## src/rtl/dut_irq_arbiter.sv

```systemverilog
// Interrupt arbiter for the timer: latches counter events into RIS, masks with IM,
// and locks the highest-priority pending source (round-robin on ties) into IIR/irq.
module dut_irq_arbiter #(
    parameter int NUM_SRC    = 3,
    parameter int PRIO_W     = 2,
    parameter int ID_W       = 2,
    parameter int GAP_CYCLES = 1
) (
    input  logic                      ACLK,
    input  logic                      ARESETn,
    input  logic [NUM_SRC-1:0]        evt_i,
    input  logic [NUM_SRC-1:0]        im_i,
    input  logic [NUM_SRC*PRIO_W-1:0] prio_i,
    input  logic [NUM_SRC-1:0]        ris_clr_i,
    input  logic                      iir_ack_i,
    output logic [NUM_SRC-1:0]        ris_o,
    output logic [NUM_SRC-1:0]        mis_o,
    output logic [ID_W-1:0]           iir_id_o,
    output logic                      irq_o
);

    localparam int SRC_W = (NUM_SRC > 1) ? $clog2(NUM_SRC) : 1;
    localparam int GAP_W = (GAP_CYCLES > 1) ? $clog2(GAP_CYCLES) : 1;
    localparam logic [SRC_W:0]   NUM_SRC_X = (SRC_W+1)'(NUM_SRC);
    localparam logic [SRC_W-1:0] LAST_SRC  = SRC_W'(NUM_SRC - 1);
    localparam logic [GAP_W-1:0] GAP_LAST  = GAP_W'(GAP_CYCLES - 1);

    typedef enum logic [1:0] {
        ST_IDLE   = 2'd0,
        ST_LOCKED = 2'd1,
        ST_GAP    = 2'd2
    } state_t;

    state_t             state_q,    state_d;
    logic [NUM_SRC-1:0] ris_q,      ris_d;
    logic [ID_W-1:0]    iir_id_q,   iir_id_d;
    logic               irq_q,      irq_d;
    logic [SRC_W-1:0]   rr_ptr_q,   rr_ptr_d;
    logic [SRC_W-1:0]   lock_src_q, lock_src_d;
    logic [GAP_W-1:0]   gap_cnt_q,  gap_cnt_d;

    logic [PRIO_W-1:0]  prio_arr [NUM_SRC];
    logic [NUM_SRC-1:0] ack_clr;
    logic [NUM_SRC-1:0] mis;
    logic               ack_hit;
    logic               win_found;
    logic [SRC_W-1:0]   win_src;
    logic [PRIO_W-1:0]  win_prio;

    assign mis     = ris_q & im_i;
    assign ack_hit = (state_q == ST_LOCKED) && iir_ack_i;

    for (genvar gi = 0; gi < NUM_SRC; gi++) begin : g_src
        assign prio_arr[gi] = prio_i[gi*PRIO_W +: PRIO_W];
        assign ack_clr[gi]  = ack_hit && (lock_src_q == SRC_W'(gi));
    end

    // Scan from rr_ptr upward; strict '>' keeps the first-seen source on a tie.
    always_comb begin
        logic [SRC_W:0]   sum;
        logic [SRC_W-1:0] idx;
        win_found = 1'b0;
        win_src   = '0;
        win_prio  = '0;
        for (int i = 0; i < NUM_SRC; i++) begin
            sum = {1'b0, rr_ptr_q} + (SRC_W+1)'(i);
            if (sum >= NUM_SRC_X) begin
                sum = sum - NUM_SRC_X;
            end
            idx = sum[SRC_W-1:0];
            if (mis[idx] && (!win_found || (prio_arr[idx] > win_prio))) begin
                win_found = 1'b1;
                win_src   = idx;
                win_prio  = prio_arr[idx];
            end
        end
    end

    always_comb begin
        state_d    = state_q;
        iir_id_d   = iir_id_q;
        irq_d      = irq_q;
        rr_ptr_d   = rr_ptr_q;
        lock_src_d = lock_src_q;
        gap_cnt_d  = gap_cnt_q;
        // An event in the same cycle as a clear or an ack always wins.
        ris_d      = (ris_q & ~(ris_clr_i | ack_clr)) | evt_i;

        case (state_q)
            ST_IDLE: begin
                if (win_found) begin
                    state_d    = ST_LOCKED;
                    lock_src_d = win_src;
                    iir_id_d   = ID_W'(win_src) + ID_W'(1);
                    irq_d      = 1'b1;
                end
            end
            ST_LOCKED: begin
                if (iir_ack_i) begin
                    state_d   = ST_GAP;
                    rr_ptr_d  = (lock_src_q == LAST_SRC) ? '0 : lock_src_q + SRC_W'(1);
                    iir_id_d  = '0;
                    irq_d     = 1'b0;
                    gap_cnt_d = '0;
                end else if (!mis[lock_src_q]) begin
                    state_d   = ST_GAP;
                    iir_id_d  = '0;
                    irq_d     = 1'b0;
                    gap_cnt_d = '0;
                end
            end
            ST_GAP: begin
                if (gap_cnt_q == GAP_LAST) begin
                    state_d   = ST_IDLE;
                    gap_cnt_d = '0;
                end else begin
                    gap_cnt_d = gap_cnt_q + GAP_W'(1);
                end
            end
            default: begin
                state_d  = ST_IDLE;
                iir_id_d = '0;
                irq_d    = 1'b0;
            end
        endcase
    end

    always_ff @(posedge ACLK or negedge ARESETn) begin
        if (!ARESETn) begin
            state_q    <= ST_IDLE;
            ris_q      <= '0;
            iir_id_q   <= '0;
            irq_q      <= 1'b0;
            rr_ptr_q   <= '0;
            lock_src_q <= '0;
            gap_cnt_q  <= '0;
        end else begin
            state_q    <= state_d;
            ris_q      <= ris_d;
            iir_id_q   <= iir_id_d;
            irq_q      <= irq_d;
            rr_ptr_q   <= rr_ptr_d;
            lock_src_q <= lock_src_d;
            gap_cnt_q  <= gap_cnt_d;
        end
    end

    assign ris_o    = ris_q;
    assign mis_o    = mis;
    assign iir_id_o = iir_id_q;
    assign irq_o    = irq_q;

endmodule
```

## config.mk

```make
export PLATFORM = asap7
export DESIGN_NAME = dut_irq_arbiter
export DESIGN_NICKNAME = d
export VERILOG_FILES = /design/src/rtl/dut_irq_arbiter.sv
export SDC_FILE = /design/constraint.sdc
export NUM_CORES = 1
export LEC_CHECK = 0
export ABC_AREA = 0
export BUFFER_PORTS_ARGS = -buffer_cell BUFx4_ASAP7_75t_R
export CELL_PAD_IN_SITES_DETAIL_PLACEMENT = 0
export CELL_PAD_IN_SITES_GLOBAL_PLACEMENT = 1
export CORE_UTILIZATION = 43
export CORNER = TC
export DETAILED_ROUTE_END_ITERATION = 10
export PLACE_DENSITY_LB_ADDON = 0.2
export SETUP_SLACK_MARGIN = 20.0
export SLEW_MARGIN = 20
export SYNTH_ARGS = -nofsm -noshare
export SYNTH_HDL_FRONTEND = slang
export SYNTH_SLANG_ARGS = --single-unit
```

## constraint.sdc

```tcl
# times in ps, capacitances in fF
create_clock -name ACLK -period 410 [get_ports ACLK]
set_clock_uncertainty 10 [all_clocks]
set_input_delay 41 -clock ACLK [delete_from_list [all_inputs] [get_ports ACLK]]
set_output_delay 41 -clock ACLK [all_outputs]
set_load 3 [all_outputs]
```

## asap7_excerpts/config.mk

```make
# Excerpt of asap7/config.mk
# The design's config.mk overrides what is set with ?=.
export DONT_USE_CELLS          = *x1p*_ASAP7* *xp*_ASAP7*
export DONT_USE_CELLS          += SDF* ICG*
export PLACE_DENSITY ?= 0.60
export MIN_ROUTING_LAYER       ?= M2
export MIN_CLK_ROUTING_LAYER   ?= M4
export MAX_ROUTING_LAYER       ?= M7
```

## asap7_excerpts/tech.lef

```lef
# Excerpt of asap7/lef/asap7_tech_1x_201209.lef
LAYER M2
  TYPE ROUTING ;
  DIRECTION HORIZONTAL ;
  WIDTH 0.018 ;
  PITCH 0.045 0.036 ;
END M2
LAYER M3
  TYPE ROUTING ;
  DIRECTION VERTICAL ;
  PITCH 0.036 ;
  WIDTH 0.018 ;
END M3
LAYER M4
  TYPE ROUTING ;
  DIRECTION HORIZONTAL ;
  PITCH 0.048 ;
  WIDTH 0.024 ;
END M4
LAYER M5
  TYPE ROUTING ;
  DIRECTION VERTICAL ;
  PITCH 0.048 ;
  WIDTH 0.024 ;
END M5
LAYER M6
  TYPE ROUTING ;
  DIRECTION HORIZONTAL ;
  PITCH 0.064 ;
  WIDTH 0.032 ;
END M6
LAYER M7
  TYPE ROUTING ;
  DIRECTION VERTICAL ;
  PITCH 0.064 ;
  WIDTH 0.032 ;
  TYPE ROUTING ;
  DIRECTION VERTICAL ;
END M7
# Excerpt of asap7/lef/asap7sc7p5t_28_R_1x_220121a.lef
SITE asap7sc7p5t
  CLASS CORE ;
  SIZE 0.054 BY 0.270 ;
END asap7sc7p5t
```

## asap7_excerpts/setRC.tcl

```tcl
# Excerpt of asap7/setRC.tcl
# kohm/um and fF/um, for estimates until the routed wires are extracted.
set_layer_rc -layer M2 -resistance 4.62311E-02 -capacitance 1.84542E-01
set_layer_rc -layer M3 -resistance 3.63251E-02 -capacitance 1.53955E-01
set_layer_rc -layer M4 -resistance 2.03083E-02 -capacitance 1.89434E-01
set_layer_rc -layer M5 -resistance 1.93005E-02 -capacitance 1.71593E-01
set_layer_rc -layer M6 -resistance 1.18619E-02 -capacitance 1.76146E-01
set_layer_rc -layer M7 -resistance 1.25311E-02 -capacitance 1.47030E-01
set_wire_rc -signal -resistance 3.23151E-02 -capacitance 1.73323E-01
set_wire_rc -clock -resistance 5.13971E-02 -capacitance 1.44549E-01
```

## asap7_excerpts/cells.lib

```liberty
/* Parts of the Liberty data used for synthesis and timing (excerpt, values as in the source).
   Cells: for some kinds of gate, the type with the most instances after synthesis of run 1. It also
   covers part of the worst setup path after synthesis of run 1. Delay tables are given for some
   arcs of that path, cut to the rows and columns near its slews and loads. Where several tables fit
   an arc's edges, the slowest sets its delay; tables that set no delay on this path are left out.
   Further tables are examples, with their first few index points only. Units and nominal
   conditions, the same in each file, are given once. Other cells, attributes and tables are
   omitted. */
/* asap7/lib/NLDM/asap7sc7p5t_AO_RVT_TT_nldm_211120.lib.gz */
library (asap7sc7p5t_AO_RVT_TT_nldm_211120) {
  delay_model : table_lookup;
  capacitive_load_unit (1,ff);
  leakage_power_unit : "1pW";
  time_unit : "1ps";
  voltage_unit : "1V";
  input_threshold_pct_fall : 50;
  input_threshold_pct_rise : 50;
  nom_temperature : 25;
  nom_voltage : 0.7;
  output_threshold_pct_fall : 50;
  output_threshold_pct_rise : 50;
  slew_lower_threshold_pct_fall : 10;
  slew_lower_threshold_pct_rise : 10;
  slew_upper_threshold_pct_fall : 90;
  slew_upper_threshold_pct_rise : 90;
  operating_conditions (PVT_0P7V_25C) {
    process : 1;
    temperature : 25;
    voltage : 0.7;
  }
  lu_table_template (delay_template_7x7_x1) {
    variable_1 : input_net_transition;
    variable_2 : total_output_net_capacitance;
  }
  power_lut_template (power_template_7x7_x1) {
    variable_1 : input_transition_time;
    variable_2 : total_output_net_capacitance;
  }
  cell (AO21x1_ASAP7_75t_R) {
    area : 0.08748;
    leakage_power () {
      value : 121.333;
    }
    pin (Y) {
      direction : output;
      function : "(A1 * A2) + (B)";
      internal_power () {
        related_pin : "B";
        when : "(!A1 * !A2)";
        rise_power (power_template_7x7_x1) {
          index_1 ("5, 10");
          index_2 ("0.72, 1.44, 2.88");
          values ( \
            "0.101072, 0.105126, 0.108445", \
            "0.096912, 0.100737, 0.104178" \
          );
        }
      }
    }
    pin (A1) {
      direction : input;
      capacitance : 0.556025;
      rise_capacitance : 0.556025;
      fall_capacitance : 0.547479;
    }
    pin (A2) {
      direction : input;
      capacitance : 0.57002;
      rise_capacitance : 0.57002;
      fall_capacitance : 0.56961;
    }
    pin (B) {
      direction : input;
      capacitance : 0.570737;
      rise_capacitance : 0.56451;
      fall_capacitance : 0.570737;
    }
  }
  cell (AO32x1_ASAP7_75t_R) {
    area : 0.11664;
    pin (Y) {
      direction : output;
      function : "(A1 * A2 * A3) + (B1 * B2)";
      timing () {
        related_pin : "A2";
        timing_sense : positive_unate;
        timing_type : combinational;
        when : "(A1 * A3 * B1 * !B2)";
        cell_fall (delay_template_7x7_x1) {
          index_1 ("20, 40");
          index_2 ("0.72, 1.44");
          values ( \
            "31.847, 35.2684", \
            "36.9044, 40.3343" \
          );
        }
      }
    }
    pin (A1) {
      direction : input;
      capacitance : 0.502399;
      rise_capacitance : 0.498511;
      fall_capacitance : 0.502399;
    }
    pin (A2) {
      direction : input;
      capacitance : 0.416872;
      rise_capacitance : 0.416872;
      fall_capacitance : 0.413182;
    }
    pin (A3) {
      direction : input;
      capacitance : 0.465327;
      rise_capacitance : 0.465327;
      fall_capacitance : 0.461051;
    }
    pin (B1) {
      direction : input;
      capacitance : 0.443051;
      rise_capacitance : 0.443051;
      fall_capacitance : 0.443037;
    }
    pin (B2) {
      direction : input;
      capacitance : 0.401133;
      rise_capacitance : 0.401133;
      fall_capacitance : 0.395474;
    }
  }
}
/* asap7/lib/NLDM/asap7sc7p5t_INVBUF_RVT_TT_nldm_220122.lib.gz */
library (asap7sc7p5t_INVBUF_RVT_TT_nldm_211120) {
  lu_table_template (delay_template_7x7_x1) {
    variable_1 : input_net_transition;
    variable_2 : total_output_net_capacitance;
  }
  cell (BUFx4f_ASAP7_75t_R) {
    area : 0.11664;
    pin (Y) {
      direction : output;
      function : "A";
      timing () {
        related_pin : "A";
        timing_sense : positive_unate;
        timing_type : combinational;
        cell_fall (delay_template_7x7_x1) {
          index_1 ("20, 40, 80");
          index_2 ("5.76, 11.52, 23.04");
          values ( \
            "25.9408, 31.1485, 40.7929", \
            "32.2832, 37.5894, 47.3104", \
            "41.0096, 46.4767, 56.3074" \
          );
        }
      }
    }
    pin (A) {
      direction : input;
      capacitance : 1.00419;
      rise_capacitance : 1.00419;
      fall_capacitance : 1.00375;
    }
  }
  cell (INVx1_ASAP7_75t_R) {
    area : 0.04374;
    leakage_power () {
      value : 51.1588;
    }
    pin (Y) {
      direction : output;
      function : "!A";
    }
    pin (A) {
      direction : input;
      capacitance : 0.619928;
      rise_capacitance : 0.619928;
      fall_capacitance : 0.619647;
    }
  }
}
/* asap7/lib/NLDM/asap7sc7p5t_OA_RVT_TT_nldm_211120.lib.gz */
library (asap7sc7p5t_OA_RVT_TT_nldm_211120) {
  lu_table_template (delay_template_7x7_x1) {
    variable_1 : input_net_transition;
    variable_2 : total_output_net_capacitance;
  }
  cell (OAI21x1_ASAP7_75t_R) {
    area : 0.11664;
    pin (Y) {
      direction : output;
      function : "(!A1 * !A2) + (!B)";
      timing () {
        related_pin : "A1";
        timing_sense : negative_unate;
        timing_type : combinational;
        cell_fall (delay_template_7x7_x1) {
          index_1 ("5, 10, 20, 40");
          index_2 ("2.88, 5.76");
          values ( \
            "13.9435, 22.1568", \
            "15.1471, 23.3949", \
            "17.48, 25.8351", \
            "21.3603, 30.4874" \
          );
        }
      }
      timing () {
        related_pin : "B";
        timing_sense : negative_unate;
        timing_type : combinational;
        when : "(!A1 * A2)";
        cell_rise (delay_template_7x7_x1) {
          index_1 ("5, 10, 20");
          index_2 ("0.72, 1.44");
          values ( \
            "5.88369, 7.38164", \
            "7.60253, 9.22537", \
            "10.0604, 12.2765" \
          );
        }
      }
    }
    pin (A1) {
      direction : input;
      capacitance : 1.1124;
      rise_capacitance : 1.1124;
      fall_capacitance : 1.09705;
    }
    pin (A2) {
      direction : input;
      capacitance : 0.952497;
      rise_capacitance : 0.952497;
      fall_capacitance : 0.952422;
    }
    pin (B) {
      direction : input;
      capacitance : 1.25069;
      rise_capacitance : 1.24855;
      fall_capacitance : 1.25069;
    }
  }
}
/* asap7/lib/NLDM/asap7sc7p5t_SEQ_RVT_TT_nldm_220123.lib */
library (asap7sc7p5t_SEQ_RVT_TT_nldm_220123) {
  lu_table_template (delay_template_7x7) {
    variable_1 : input_net_transition;
    variable_2 : total_output_net_capacitance;
  }
  power_lut_template (passive_power_template_7x1) {
    variable_1 : input_transition_time;
  }
  cell (DFFASRHQNx1_ASAP7_75t_R) {
    area : 0.37908;
    leakage_power () {
      value : 288.555;
    }
    pin (QN) {
      direction : output;
      function : "IQN";
      timing () {
        related_pin : "CLK";
        timing_sense : non_unate;
        timing_type : rising_edge;
        cell_fall (delay_template_7x7) {
          index_1 ("5, 10, 20");
          index_2 ("2.88, 5.76");
          values ( \
            "67.2161, 80.6453", \
            "68.9454, 82.3745", \
            "72.3062, 85.7377" \
          );
        }
      }
    }
    pin (CLK) {
      direction : input;
      capacitance : 0.462899;
      rise_capacitance : 0.462899;
      fall_capacitance : 0.461096;
      internal_power () {
        when : "(!D * !RESETN * !SETN * !QN)";
        rise_power (passive_power_template_7x1) {
          index_1 ("5, 10");
          values ( \
            "0.267014, 0.264108" \
          );
        }
      }
    }
    pin (D) {
      direction : input;
      capacitance : 0.561679;
      rise_capacitance : 0.561679;
      fall_capacitance : 0.558755;
    }
    pin (RESETN) {
      direction : input;
      capacitance : 0.73979;
      rise_capacitance : 0.73979;
      fall_capacitance : 0.737324;
    }
    pin (SETN) {
      direction : input;
      capacitance : 1.07945;
      rise_capacitance : 1.07724;
      fall_capacitance : 1.07945;
    }
    ff (IQN,IQNN) {
      clear : "!SETN";
      clocked_on : "CLK";
      next_state : "!D";
      preset : "!RESETN";
    }
  }
}
/* asap7/lib/NLDM/asap7sc7p5t_SIMPLE_RVT_TT_nldm_211120.lib.gz */
library (asap7sc7p5t_SIMPLE_RVT_TT_nldm_211120) {
  lu_table_template (delay_template_7x7_x1) {
    variable_1 : input_net_transition;
    variable_2 : total_output_net_capacitance;
  }
  cell (AND2x2_ASAP7_75t_R) {
    area : 0.08748;
    pin (Y) {
      direction : output;
      function : "(A * B)";
      timing () {
        related_pin : "A";
        timing_sense : positive_unate;
        timing_type : combinational;
        cell_fall (delay_template_7x7_x1) {
          index_1 ("5, 10, 20, 40");
          index_2 ("1.44, 2.88, 5.76");
          values ( \
            "19.9919, 23.1239, 28.4419", \
            "21.725, 24.9537, 30.1952", \
            "25.4196, 28.5315, 33.8085", \
            "32.0602, 35.2617, 40.5906" \
          );
        }
      }
    }
    pin (A) {
      direction : input;
      capacitance : 0.483326;
      rise_capacitance : 0.483326;
      fall_capacitance : 0.470103;
    }
    pin (B) {
      direction : input;
      capacitance : 0.526322;
      rise_capacitance : 0.526025;
      fall_capacitance : 0.526322;
    }
  }
  cell (OR2x2_ASAP7_75t_R) {
    area : 0.08748;
    pin (Y) {
      direction : output;
      function : "(A) + (B)";
      timing () {
        related_pin : "B";
        timing_sense : positive_unate;
        timing_type : combinational;
        cell_rise (delay_template_7x7_x1) {
          index_1 ("40, 80, 160");
          index_2 ("1.44, 2.88, 5.76");
          values ( \
            "28.5069, 31.9444, 38.0688", \
            "36.1369, 39.7059, 45.89", \
            "46.4171, 50.254, 56.6471" \
          );
        }
      }
    }
    pin (A) {
      direction : input;
      capacitance : 0.506717;
      rise_capacitance : 0.495458;
      fall_capacitance : 0.506717;
    }
    pin (B) {
      direction : input;
      capacitance : 0.520764;
      rise_capacitance : 0.520764;
      fall_capacitance : 0.519559;
    }
  }
}
```

# Yosys cells after proc, flatten, opt, wreduce, memory -nomap -nowiden
# Cells that the tools add are included.
dict set report classes {
  n_div 0
  n_eq_ne 7
  n_lt_le_gt_ge 12
  addsub 8
  multipliers 0
  n_mux 44
  n_bitwise 9
  shift 0
  n_reduce_logical 18
}
# op n
set op_table {}
lappend op_table {{2-bit 2-to-1 mux} 22}
lappend op_table {{2-bit binary-select mux with 2-bit select} 3}
lappend op_table {{2-bit by 3-bit less-than comparator with 1-bit output, second input constant} 4}
lappend op_table {{2-bit one-hot mux with 3 select lines} 2}
lappend op_table {{1-bit 2-to-1 mux} 11}
lappend op_table {{3-bit >= comparator, second input constant} 3}
lappend op_table {{2-bit NOT with 3-bit output} 3}
lappend op_table {{1-bit binary-select mux with 2-bit select} 4}
lappend op_table {{3-bit AND} 2}
lappend op_table {{3-bit by 2-bit >= comparator with 1-bit output, second input constant} 2}
lappend op_table {{1-bit logical AND} 6}
lappend op_table {{3-bit bitwise OR} 2}
lappend op_table {{2-bit AND reduction} 3}
lappend op_table {{3-bit AND reduction} 2}
lappend op_table {{2-bit subtractor, second input constant} 3}
lappend op_table {{2-bit by 1-bit adder with 2-bit output, second input constant} 2}
lappend op_table {{2-bit by 1-bit == test with 1-bit output, second input constant} 2}
lappend op_table {{2-bit == test, second input constant} 2}
lappend op_table {{2-bit greater-than comparator} 2}
lappend op_table {{2-bit zero test} 2}
lappend op_table {{2-bit inequality test, second input constant} 2}
lappend op_table {{2-bit by 1-bit adder with 3-bit output, second input constant} 1}
lappend op_table {{2-bit by 2-bit adder with 3-bit output, second input constant} 1}
lappend op_table {{3-bit inequality test, second input constant} 1}
lappend op_table {{other kinds (9)} 11}
dict set report word_totals {
  ram_bits 0
  regBits 13
  n_memories 0
  mem_bits_ro 0
  latchBits 0
}

# Longest topological paths before layout
# Gate-level depths: netlist of run 1.
dict set report logic_depth {
  ltp_word 18
  depth_mapped 11
}

# Worst setup path after synthesis of run 1
# No wires, ideal clock.
dict set report synth_path {
  kind {reg2reg}
  from {reg rr_ptr_q[1]}
  to {reg iir_id_q[1] (netlist: iir_id_o[1])}
  t_arrival_ps 342.4
  period_less_slack_ps 379.3
  stages_incl_launch_ff 11
  slack_ps 30.7
  cell_sequence {DFFASRHQNx1 > BUFx4f > AND2x2 > AOI211x1 > OR2x2 > AND4x1 > OA31x2 > OAI21x1 > AO32x1 > OR3x1 > OAI21x1}
}
dict set report synth_between {
  elab_chain_len 18
}
# element line_no
set synth_rtl {}
lappend synth_rtl {{start, declared} 38} ;# logic [SRC_W-1:0] rr_ptr_q, rr_ptr_d;
lappend synth_rtl {{start signal, assigned} 142} ;# rr_ptr_q <= rr_ptr_d;
lappend synth_rtl {{2-bit by 1-bit adder with 3-bit output, or another cell as far along} 66} ;# sum = {1'b0, rr_ptr_q} + (SRC_W+1)'(i);
lappend synth_rtl {{3-bit by 2-bit >= comparator with 1-bit output, or another cell as far along} 67} ;# if (sum >= NUM_SRC_X) begin
lappend synth_rtl {{2-bit 2-to-1 mux / 2-bit NOT with 3-bit output (equally long branches)} {67, 74}}
lappend synth_rtl {{2-bit NOT with 3-bit output (implied by the code) / 2-bit binary-select mux with 2-bit select (equally long branches)} {71, 74}}
lappend synth_rtl {{2-bit binary-select mux with 2-bit select / 2-bit 2-to-1 mux (equally long branches)} {71, 74}}
lappend synth_rtl {{2-bit 2-to-1 mux (on tied branches) (2 in a row)} {71, 74}}
lappend synth_rtl {{2-bit greater-than comparator} 71} ;# if (mis[idx] && (!win_found || (prio_arr[idx] > win_prio))) begin
lappend synth_rtl {{1-bit logical OR} 71}
lappend synth_rtl {{1-bit logical AND} 71}
lappend synth_rtl {{2-bit 2-to-1 mux / 1-bit 2-to-1 mux (equally long branches)} 71}
lappend synth_rtl {{2-bit greater-than comparator / 1-bit zero test (equally long branches)} 71}
lappend synth_rtl {{1-bit logical OR} 71}
lappend synth_rtl {{1-bit logical AND} 71}
lappend synth_rtl {{2-bit 2-to-1 mux} 71}
lappend synth_rtl {{2-bit by 1-bit adder with 2-bit output} 94} ;# iir_id_d = ID_W'(win_src) + ID_W'(1);
lappend synth_rtl {{2-bit 2-to-1 mux} 91} ;# if (win_found) begin
lappend synth_rtl {{2-bit one-hot mux with 3 select lines} 89} ;# case (state_q)
lappend synth_rtl {{end signal, assigned} 140} ;# iir_id_q <= iir_id_d;
lappend synth_rtl {{end, declared} 36} ;# logic [ID_W-1:0] iir_id_q, iir_id_d;
# Parallel ways exist; a longest one is shown, timed or not. The select of a mux whose other input is x is not followed.
# A chain may end at the register's enable or synchronous reset.

# Worst setup path after layout of run 1
# Ends and elaborated chain as after synthesis.

# The excerpt's cells in the synthesized netlist of run 1
# lib_cell n area_um2
set synth_cells_by_type {}
lappend synth_cells_by_type {INVx1 18 0.787}
lappend synth_cells_by_type {AO21x1 15 1.312}
lappend synth_cells_by_type {DFFASRHQNx1 12 4.549}
lappend synth_cells_by_type {AND2x2 12 1.050}
lappend synth_cells_by_type {OAI21x1 8 0.933}
lappend synth_cells_by_type {OR2x2 2 0.175}
lappend synth_cells_by_type {AO32x1 1 0.117}
lappend synth_cells_by_type {BUFx4f 1 0.117}
lappend synth_cells_by_type {{types not in the excerpt (22)} 78 8.427}
lappend synth_cells_by_type {total 147 17.467}

# Cell delays on the worst setup path before layout of run 1
# No wires, ideal clock.
dict set report synth_path_start {
  kind {reg2reg}
  launch_clock_arrival_ps 0.0
}
# lib_cell pins edge_in_out input_transition_ps fanout load_cap_fF arc_delay_ps
set synth_arcs {}
lappend synth_arcs {DFFASRHQNx1 {CLK -> QN} {rise -> fall} 0.0 5 4.73 74.1}
lappend synth_arcs {BUFx4f {A -> Y} {fall -> fall} 49.9 10 6.31 35.0}
lappend synth_arcs {AND2x2 {A -> Y} {fall -> fall} 16.5 2 1.70 24.7}
lappend synth_arcs {AOI211x1 {B -> Y} {fall -> rise} 10.9 3 2.47 24.7}
lappend synth_arcs {OR2x2 {B -> Y} {rise -> rise} 42.3 1 0.57 26.9}
lappend synth_arcs {AND4x1 {D -> Y} {rise -> rise} 8.5 1 0.87 31.1}
lappend synth_arcs {OA31x2 {A1 -> Y} {rise -> rise} 16.0 3 2.08 32.8}
lappend synth_arcs {OAI21x1 {A1 -> Y} {rise -> fall} 16.3 6 3.80 19.3}
lappend synth_arcs {AO32x1 {A2 -> Y} {fall -> fall} 29.7 1 0.55 33.5}
lappend synth_arcs {OR3x1 {C -> Y} {fall -> fall} 10.9 1 1.25 31.9}
lappend synth_arcs {OAI21x1 {B -> Y} {fall -> rise} 15.7 1 0.56 8.6}
dict set report synth_capture {
  t_arrival_ps 342.4
  required_ps 373.1
  slack_ps 30.7
}

==> results of run 1 <==
==> sequential cells by signal, summed over array words and instances, names as in the netlist <==
signal and cells:
iir_id_o 2, irq_o 1, lock_src_q 2, ris_o 3
rr_ptr_q 2, state_q 2
==> metal layers <==
layer / track usage [%] / routed length, um / vias up
M1: - / - / 591
M2: 13.9 / 139 / 822
M3: 13.2 / 175 / 79
M4: 3.15 / 32 / 16
M5: 1.33 / 13 / 0
M6: 0 / 0 / 0
M7: 0 / 0 / -
==> power groups by stage <==
stage	clock network, uW	registers (uW)	logic [uW]
after floorplan	0	64.1	230
after global placement	0	66.6	252
after detailed placement	0	66.9	253
after CTS	27.9	63.3	263
after global routing	28.7	64.3	290
final	27.1	63.1	278
==> kinds of logic (layout without fill, tap and decap cells) <==
group	count (synthesis)	after routing	share of synthesized area (%)
AO/OA/AOI/OAI	55	55	37.0
adder cells (fa/ha/maj)	1	1	0.751
AND/OR/NAND/NOR	49	49	25.7
buffers and inverters	29	63	10.3
other	1	12	0.250
flip-flops	12	12	26.0
==> final timing paths <==
| kind | from | to | slack [ps] | cells past startpoint |
|---|---|---|---|---|
| setup / recovery | rr_ptr_q[1] | iir_id_o[1] | 20 | 11 |
| hold / removal | ARESETn | iir_id_o[0] | 2 | 2 |
| setup reg to reg | rr_ptr_q[1] | iir_id_o[1] | 20 | 11 |
| hold reg to reg | iir_id_o[1] | iir_id_o[1] | 46 | 1 |
| max in group asynchronous | ARESETn | rr_ptr_q[1] | 371 | 2 |
| min in group ACLK | evt_i[0] | ris_o[0] | 13 | 3 |
==> Yosys cell counts (all sizes together) <==
library cell  number  area [um2]
OA31               1       0.219
OR2                2       0.175
OR3                6       0.539
OA21               6       0.612
AOI21              8       0.933
BUF                7       0.773
AND3               9       0.787
AOI22              2       0.292
MAJ                1       0.131
AO21              15        1.31
AO221              2       0.292
OA221              1       0.233
TIEHI              1      0.0437
OAI21              8       0.933
AND4               4       0.408
AND2              14        1.34
AO32               1       0.117
NOR2               7       0.612
AO211              1       0.233
INV               22        1.02
DFFASRHQN         12        4.55
NAND2              6       0.525
OR4                1       0.102
AOI211             2       0.350
OA211              8       0.933
==> final cells by class <==
| cell class | count | area, um2 | area share (%) |
|---|---|---|---|
| clock buffer | 4 | 0.394 | 1.73 |
| inverter | 22 | 1.02 | 4.48 |
| sequential | 12 | 4.55 | 20.0 |
| multi-input combinational | 105 | 11.1 | 48.8 |
| tap | 46 | 1.34 | 5.89 |
| tie | 12 | 0.525 | 2.31 |
| timing repair buffer | 37 | 3.83 | 16.8 |
==> per-stage QoR <==
| step | worst slack, ps | power [uW] | TNS [ps] | cell area (um2) | hold slack (ps) |
|---|---|---|---|---|---|
| 2_1_floorplan | 30.7 | 294 | 0 | 17.9 | 9.84 |
| 3_3_place_gp | 3.78 | 319 | 0 | 21.6 | 36.3 |
| 3_5_place_dp | -1.29 | 320 | -1.84 | 21.6 | 36.6 |
| 4_1_cts | 20.3 | 354 | 0 | 22.3 | 2.15 |
| 5_1_grt | 13.0 | 383 | 0 | 22.8 | 1.82 |
| 6_report | 19.9 | 369 | 0 | 22.8 | 2.38 |
==> repair_timing <==
item,in CTS,in global routing
pin swaps,2,5
resized for setup,1,4
endpoints found under the hold margin,12,0
setup buffers,2,4
endpoints found under the setup margin,4,4
hold buffers,1,0
==> summary.md, run 1 <==
| Metric | Value |
|---|---|
| Total GRT Usage | 6.48% |
| Clk pwr share | 7.4% |
| Startpoint types | flip-flop |
| Vias in the first global route | 1363 |
| Fmax | 2.56 GHz |
| Seq/Total Area, Yosys | 26.0% |
| CTS buffer count | 3 |
| WP data required | 423 ps |
| Relative slew slack | 81.3% |
| Mapped Cells | 147 |
| Syn avg cell area | 0.119 um2 |
| Post-Place Cells | 227 |
| Final min period | 390 ps |
| Leakage power | 0.0171 uW |
| Worst hold path type | input pin to asynchronous set/reset pin |
| Num ports | 27 |
| Sw Share | 44.7% |
| Grt total ovfl | 0 |
| Via/cell ratio | 6.34 |
| Max-cap viol count | 0 |
| Worst-path clk slew | 23 ps |
| Largest net degree at the start of global routing | 20 |
| CP max stage cell | DFFASRHQNx1 |
| I/O Buffers | 26 |
| Arr. time, crit path | 404 ps |
| Maximum VDD drop | 4.65 mV |
| Gate power share | 75.5% |
| Status | finished clean |
| Die width | 8.37 um |
| H-tree levels | 1 |
| Power density over cell area | 16200 nW/um2 |
| Crit path buf inv count | 2 |
| Yosys reg bits | 12 |
| Most frequent cells in the layout | BUFx4, INVx1, AO21x1 |
| Critical path type | flip-flop to flip-flop |
| Core area | 39.2 um2 |
| Detailed Place HPWL | 288 um |
| Final core utilization | 58.0% |
| CTS Root Cell | BUFx2 |
| NetSw | 165 uW |
| Number of clock sinks | 12 |
| CTS Buffer Depth | 2 |
| Internal power | 204 uW |
| Hold Fails Final Rpt | 0 |
| Fillers | 217 |
| # diodes | 0 |
| Die area | 70.1 um2 |
| Crit path cell chain | BUFx6f, BUFx6f, AND2x4, OA211x2, AO221x2, AND4x1, OA31x2, OA211x2, AO32x1, OR3x1, OAI21x1 |
| Initial Util | 44.5% |
| Remaining antenna violation count | 0 |
| Clock Latency Late Sink | 41 ps |
| Setup violators final | 0 |
| Die Y | 8.37 um |
| Post-Syn Area | 17.5 um2 |
| Placer congestion estimate | 0.491 |
| Number of standard cells in the final layout excluding fillers | 238 |
| Site row count | 23 |
| Share of cells above drive strength 1 | 42.2% |
| Delay-heaviest family, CP | compound AO/OA/AOI/OAI gates |
| First-pass GRT wire length | 580 um |
| Routed length per placed instance | 1.51 um |
| Iteration-0 DRC Markers | 49 |
| Final WL | 360 um |
| Synth Warn # | 1 |
| Total number of vias | 1508 |
| Area grow syn2layout | 30.3% |
| Endpoint class of the critical path | flip-flop |
| Worst-Margin Slew | 59.9 ps |
| Nets | 211 |
| Seq pwr share | 17.1% |
| CTS tree | done |
| Crit path max fanout | 6 |
| Fin crit share | 95.2% |
| RSZ-0062 raised after global routing | yes |
| Yosys cell types | 30 |
| Slew Viols, Final | 0 |
| Leading cell type in the layout, fill and taps excluded | BUFx4 |
| Post-route DRC | 0 |
| Max stage delay on crit path | 64 ps |
| Drt pass-1 iters | 2 |
(Power assumes the default switching activity.)
==> inputs of run 2 (changes only) <==
--- a/config.mk
+++ b/config.mk
@@ -12,7 +12,8 @@
 export CORE_UTILIZATION = 43
 export CORNER = TC
 export DETAILED_ROUTE_END_ITERATION = 10
-export PLACE_DENSITY_LB_ADDON = 0.2
+export GPL_TIMING_DRIVEN = 0
+export PLACE_DENSITY = 0.8
 export SETUP_SLACK_MARGIN = 20.0
 export SLEW_MARGIN = 20
 export SYNTH_ARGS = -nofsm -noshare
==> run 2 against run 1 <==
  * Fmax is 2.6% higher
  * Wire length rose by 3.6%
  * Count of clock-buffer cells in the layout unchanged
  * Non-clock buffer count stayed put
  * Sequential share of layout area fell by 0.15 points
  * Final cell count is the same
  * Clock power hardly changed
  * Sequential power hardly changed
  * Critical path depth unchanged
  * Cell area up 0.77%
  * Largest cell class unchanged
==> summary.md, run 2 (synthesis results as in run 1) <==
| Metric | Value |
|---|---|
| Power density over cell area | 16300 nW/um2 (+0.67%) |
| CTS buffer count | 3 (unchanged) |
| Startpoint types | flip-flop |
| Placed cell areas | 21.9 um2 (+1.7%) |
| Total number of vias | 1457 (-3.4%) |
| Max-cap viol count | 0 (unchanged) |
| Worst hold path type | input pin to asynchronous set/reset pin |
| Grt total ovfl | 0 (unchanged) |
| Worst-Margin Slew | 58.8 ps (-1.09 ps) |
| Largest net degree at the start of global routing | 13 (-35%) |
| First-pass GRT wire length | 597 um (+2.9%) |
| RSZ-0062 raised after global routing | yes |
| Final WL | 373 um (+3.6%) |
| Maximum VDD drop | 3.79 mV (-19%) |
| Iteration-0 DRC Markers | 43 (-12%) |
| Arr. time, crit path | 398 ps (-6 ps) |
| Drt pass-1 iters | 2 (unchanged) |
| Final hold slack | 2.32 ps (-0.0605 ps) |
| Fillers | 230 (+6.0%) |
| Relative slew slack | 81.6% (+0.34 points) |
| Most frequent cells in the layout | BUFx4, INVx1, AO21x1 |
| H-tree levels | 1 (unchanged) |
| Routed length per placed instance | 1.57 um (+3.6%) |
| FF+latch area | 4.55 um2 (unchanged) |
| CTS Buffer Depth | 2 (unchanged) |
| Die area | 70.1 um2 (unchanged) |
| Die Y | 8.37 um (unchanged) |
| Post-route DRC | 0 (unchanged) |
| Initial Util | 44.5% (unchanged) |
| Hold Fails Final Rpt | 0 (unchanged) |
| Endpoint class of the critical path | flip-flop |
| Critical path type | flip-flop to flip-flop |
| Footprint of the multi-input gates | 11.1 um2 (-0.13%) |
| Fmax | 2.63 GHz (+2.6%) |
| Final Cell Area | 22.9 um2 (+0.77%) |
| # diodes | 0 (unchanged) |
| Setup violators final | 0 (unchanged) |
| Nets | 211 (unchanged) |
| Total GRT Usage | 6.71% (+0.23 points) |
| Vias in the first global route | 1369 (+0.44%) |
| Max reg flops | 3 (unchanged) |
| Core area | 39.2 um2 (unchanged) |
| Fin crit share | 92.7% (-2.4 points) |
| Worst-path clk slew | 23 ps (about the same) |
| Detailed Place HPWL | 308 um (+7.2%) |
| Remaining antenna violation count | 0 (unchanged) |
| Leakage power | 0.0174 uW (+1.8%) |
| Placer congestion estimate | 0.483 (-1.6%) |
| Leading cell type in the layout, fill and taps excluded | BUFx4 |
| I/O Buffers | 26 (unchanged) |
| Crit path max fanout | 10 (+4) |
| Via/cell ratio | 6.12 (-3.4%) |
| Num ports | 27 (unchanged) |
| Total negative slack | 0 ps (unchanged) |
| Slew Viols, Final | 0 (unchanged) |
| Number of clock sinks | 12 (unchanged) |
| Status | finished clean |
| Share of cells above drive strength 1 | 41.7% (-0.52 points) |
| Final min period | 380 ps (-9.99 ps) |
| CTS tree | done |
| Die width | 8.37 um (unchanged) |
| WP data required | 428 ps (+4 ps) |
| CTS Root Cell | BUFx2 |
| Clock Latency Late Sink | 41 ps (about the same) |
| Area grow syn2layout | 31.3% |
| Site row count | 23 (unchanged) |
==> run 2: cell types whose count changed in the layout (fill, tap and decap cells not counted) <==
cell / change
INVx2: -1
AO221x2: -1
BUFx4: +1
BUFx2: +2
BUFx12f: +1
AO221x1: +1
INVx4: +1
BUFx3: -4
==> run 2: area by class of cell <==
cell class	count	share of cell area (%)
multi-input combinational	105	48.3
sequential	12	19.8
timing repair buffer	30	13.4
tap	46	5.85
inverter	22	4.58
buffer	7	4.07
tie	12	2.29
clock buffer	4	1.72
==> run 2: per-layer routing <==
layer	wire length [um]	GRT usage, %	vias to the layer above
M1	-	-	591
M2	141	14.4	772
M3	181	13.9	76
M4	38	3.27	18
M5	11	1.02	0
M6	0	0	0
M7	0	0	-
==> run 2: report_power, final <==
| group | internal (uW) | switching (uW) | total, uW |
|---|---|---|---|
| logic | 140 | 144 | 284 |
| clock network | 15.6 | 11.5 | 27.1 |
| registers | 51.0 | 11.8 | 62.8 |
| total | 207 | 167 | 374 |
==> run 2: metrics by stage <==
stage | utilization, % | power [uW] | instances | setup WS (ps)
2_1_floorplan | - | 294 | 158 | 30.7
3_3_place_gp | 55.9 | 328 | 230 | 11.2
3_5_place_dp | 55.9 | 332 | 230 | 8.57
4_1_cts | 57.6 | 364 | 236 | 26.3
5_1_grt | 58.5 | 389 | 238 | 19.8
6_report | 58.5 | 374 | 238 | 29.9
==> run 2: worst max-delay path, cell delays in order, from the launching register on <==
cell,delay [ps]
DFFASRHQNx1,62
BUFx6f,26
AND2x4,23
OA211x2,30
AO221x1,34
BUFx6f,22
AND4x1,18
OA31x2,27
OAI21x1,27
AO21x1,25
AO221x1,36
AND2x4,22
==> run 2: final timing paths <==
check                            startpoint             to  slack (ps)  cells past startpoint
worst max-delay path            rr_ptr_q[0]  lock_src_q[0]          30                     11
worst min-delay path                ARESETn  lock_src_q[0]           2                      2
worst max register to register  rr_ptr_q[0]  lock_src_q[0]          30                     11
worst min register to register  iir_id_o[0]    iir_id_o[0]          46                      1
max in group asynchronous           ARESETn       ris_o[1]         371                      2
min in group ACLK                  evt_i[0]       ris_o[0]          12                      3
==> run 2: what timing repair did <==
action	4_1_cts	5_1_grt
setup endpoints to repair	3	3
pin swaps	0	5
hold endpoints to repair	12	0
setup buffers	1	1
gates cloned	0	1
resized for setup	1	4
hold buffers	1	0
==> inputs of run 3 (changes only) <==
--- a/config.mk
+++ b/config.mk
@@ -13,7 +13,7 @@
 export CORNER = TC
 export DETAILED_ROUTE_END_ITERATION = 10
 export GPL_TIMING_DRIVEN = 0
-export PLACE_DENSITY = 0.8
+export PLACE_DENSITY = 0.78
 export SETUP_SLACK_MARGIN = 20.0
 export SLEW_MARGIN = 20
 export SYNTH_ARGS = -nofsm -noshare
==> run 3 against run 2 <==
  * Utilization rose by 0.56 points
  * Global-route usage rose by 0.076 points
  * Die area stayed put
  * Highest routed layer unchanged
  * Worst setup slack improved by 0.62 ps
  * Non-clock buffer count up 1
  * Final cell count rose by 0.42%
  * Critical path depth unchanged
  * Hold slack got worse by 0.36 ps
  * Critical path type unchanged
  * Via count grew 2.5%
  * Critical endpoint unchanged
  * Largest cell class unchanged
  * Largest power group unchanged
==> summary.md, run 3 (synthesis results as in run 1) <==
| Metric | Value |
|---|---|
| Footprint of the multi-input gates | 11.1 um2 (+0.53%) |
| Setup violators final | 0 (unchanged) |
| Sw Share | 44.4% (-0.28 points) |
| Gate power share | 76.2% (+0.2 points) |
| Final WL | 378 um (+1.3%) |
| Fin crit share | 92.6% (-0.15 points) |
| Via/cell ratio | 6.25 (+2.1%) |
| Initial Util | 44.5% (unchanged) |
| Setup WS post-layout | 30.5 ps (+0.619 ps) |
| Max reg flops | 3 (unchanged) |
| Largest net degree at the start of global routing | 13 (unchanged) |
| Number of standard cells in the final layout excluding fillers | 239 (+0.42%) |
| Most frequent cells in the layout | BUFx4, INVx1, AO21x1 |
| NetSw | 169 uW (+1.1%) |
| Pre-CTS setup slack | 7.47 ps (-1.10 ps) |
| Final min period | 380 ps (-0.619 ps) |
| RSZ-0062 raised after global routing | no |
| Core area | 39.2 um2 (unchanged) |
| Critical path type | flip-flop to flip-flop |
| CP max stage cell | DFFASRHQNx1 |
| First-pass GRT wire length | 609 um (+2.0%) |
| Area grow syn2layout | 32.6% |
| Drt pass-1 iters | 4 (+2) |
| Clk pwr share | 7.3% (about the same) |
| Internal power | 211 uW (+2.3%) |
| Share of cells above drive strength 1 | 42.0% (+0.30 points) |
| CTS Buffer Depth | 2 (unchanged) |
| I/O Buffers | 26 (unchanged) |
| Worst r2r src | rr_ptr_q[1] |
| Max stage delay on crit path | 62 ps (about the same) |
| Crit path cell chain | BUFx6f, INVx4, AND2x2, AO221x1, BUFx6f, AND4x1, OA31x2, OA211x2, AO21x1, AO221x1, AND2x4 |
| # diodes | 0 (unchanged) |
| Detailed Place HPWL | 299 um (-3.1%) |
| Total GRT Usage | 6.79% (+0.076 points) |
| WP data required | 426 ps (-2 ps) |
| Arr. time, crit path | 396 ps (-2 ps) |
| Seq pwr share | 16.5% (-0.3 points) |
| Crit path max fanout | 10 (unchanged) |
| Crit path buf inv count | 3 (+1) |
| Grt total ovfl | 0 (unchanged) |
| Num ports | 27 (unchanged) |
| Maximum VDD drop | 4.29 mV (+13%) |
| Remaining antenna violation count | 0 (unchanged) |
| Worst setup path startpoint | rr_ptr_q[1] |
| Die area | 70.1 um2 (unchanged) |
| Vias in the first global route | 1419 (+3.7%) |
| Endpoint class of the critical path | flip-flop |
| Hold Fails Final Rpt | 0 (unchanged) |
| Routed length per placed instance | 1.58 um (+0.92%) |
| Site row count | 23 (unchanged) |
| Worst-path clk slew | 24 ps (about the same) |
| CTS buffer count | 3 (unchanged) |
| Total number of vias | 1494 (+2.5%) |
| Nets | 212 (+0.47%) |
| Die width | 8.37 um (unchanged) |
| Placer congestion estimate | 0.502 (+3.9%) |
| Leading cell type in the layout, fill and taps excluded | BUFx4 |
| H-tree levels | 1 (unchanged) |
| CTS Root Cell | BUFx2 |
| Relative slew slack | 82.2% (+0.57 points) |
| CTS tree | done |
| Total negative slack | 0 ps (unchanged) |
| Fillers | 236 (+2.6%) |
| Max-cap viol count | 0 (unchanged) |
| Leakage power | 0.0178 uW (+2.0%) |
| Worst-Margin Slew | 57.0 ps (-1.83 ps) |
| Die Y | 8.37 um (unchanged) |
| Final hold slack | 1.96 ps (-0.356 ps) |
| Iteration-0 DRC Markers | 18 (-58%) |
| Power density over cell area | 16400 nW/um2 (+0.79%) |
| Fmax | 2.63 GHz (+0.16%) |
| Post-Place Cells | 230 (unchanged) |
| Status | finished clean |
| Number of clock sinks | 12 (unchanged) |
| FF+latch area | 4.55 um2 (unchanged) |
| Post-route DRC | 0 (unchanged) |
| Slew Viols, Final | 0 (unchanged) |
| Startpoint types | flip-flop |
| Delay-heaviest family, CP | compound AO/OA/AOI/OAI gates |
| Clock Latency Late Sink | 42 ps (about the same) |
| Worst hold path type | input pin to asynchronous set/reset pin |
[run 3: cell count changes in the layout (fill, tap and decap cells not counted)]
| cell | delta |
|---|---|
| AND2x4 | +1 |
| BUFx6f | +1 |
| AND2x2 | -1 |
| BUFx4f | +1 |
| BUFx4 | -1 |
[run 3: final timing paths]
kind | slack [ps] | cells after the start | endpoint
worst min register to register | 46 | 1 | iir_id_o[1]
min in group ACLK | 12 | 3 | ris_o[0]
worst min-delay path | 2 | 2 | irq_o
worst max-delay path | 30 | 11 | lock_src_q[0]
max in group asynchronous | 372 | 2 | lock_src_q[1]
worst max register to register | 30 | 11 | lock_src_q[0]
[run 3: through the flow]
step | total power [uW] | instance area [um2] | util [%]
6_report | 380 | 23.2 | 59.0
5_1_grt | 396 | 23.2 | 59.0
4_1_cts | 364 | 22.6 | 57.6
3_5_place_dp | 332 | 21.9 | 55.9
3_3_place_gp | 329 | 21.9 | 55.9
2_1_floorplan | 294 | 17.9 | -
[run 3: layout make-up]
| type | count | share of cell area [%] |
|---|---|---|
| multi-input cells | 105 | 48.1 |
| flip-flops and latches | 12 | 19.6 |
| repair buffers | 31 | 13.9 |
| well taps | 46 | 5.79 |
| inverters | 22 | 4.53 |
| plain buffers | 7 | 4.03 |
| tie cells | 12 | 2.27 |
| clock buffers | 4 | 1.70 |
[run 3: power by group through the flow]
stage	clock (uW)	combinational, uW	sequential [uW]
after floorplan	0	230	64.1
after global placement	0	263	65.8
after detailed placement	0	266	66.1
after CTS	27.7	274	62.8
after global routing	28.9	303	63.5
final	27.7	290	62.7
[run 3: per-layer routing]
| layer | up-vias | GRT usage (%) | share of wire, % | wire, um |
|---|---|---|---|---|
| M1 | 593 | - | - | - |
| M4 | 19 | 2.60 | 8.7 | 33 |
| M6 | 0 | 0 | 0 | 0 |
| M2 | 812 | 15.2 | 38 | 145 |
| M3 | 70 | 13.5 | 49 | 184 |
| M7 | - | 0 | 0 | 0 |
| M5 | 0 | 1.72 | 3.7 | 14 |
[run 3: timing repair]
item / CTS / global route
gates resized for setup: 1 / 6
setup buffers: 1 / 2
endpoints found under the setup margin: 3 / 3
pin swaps: 0 / 7
cloned: 0 / 1
endpoints found under the hold margin: 12 / 0
hold buffers: 1 / 0
[run 3: worst reg2reg max path, stage delays in order, from the launching register on]
cell and delay (ps):
DFFASRHQNx1 62, BUFx6f 27, INVx4 19, AND2x2 27
AO221x1 31, BUFx6f 22, AND4x1 31, OA31x2 34
OA211x2 28, AO21x1 15, AO221x1 36, AND2x4 23
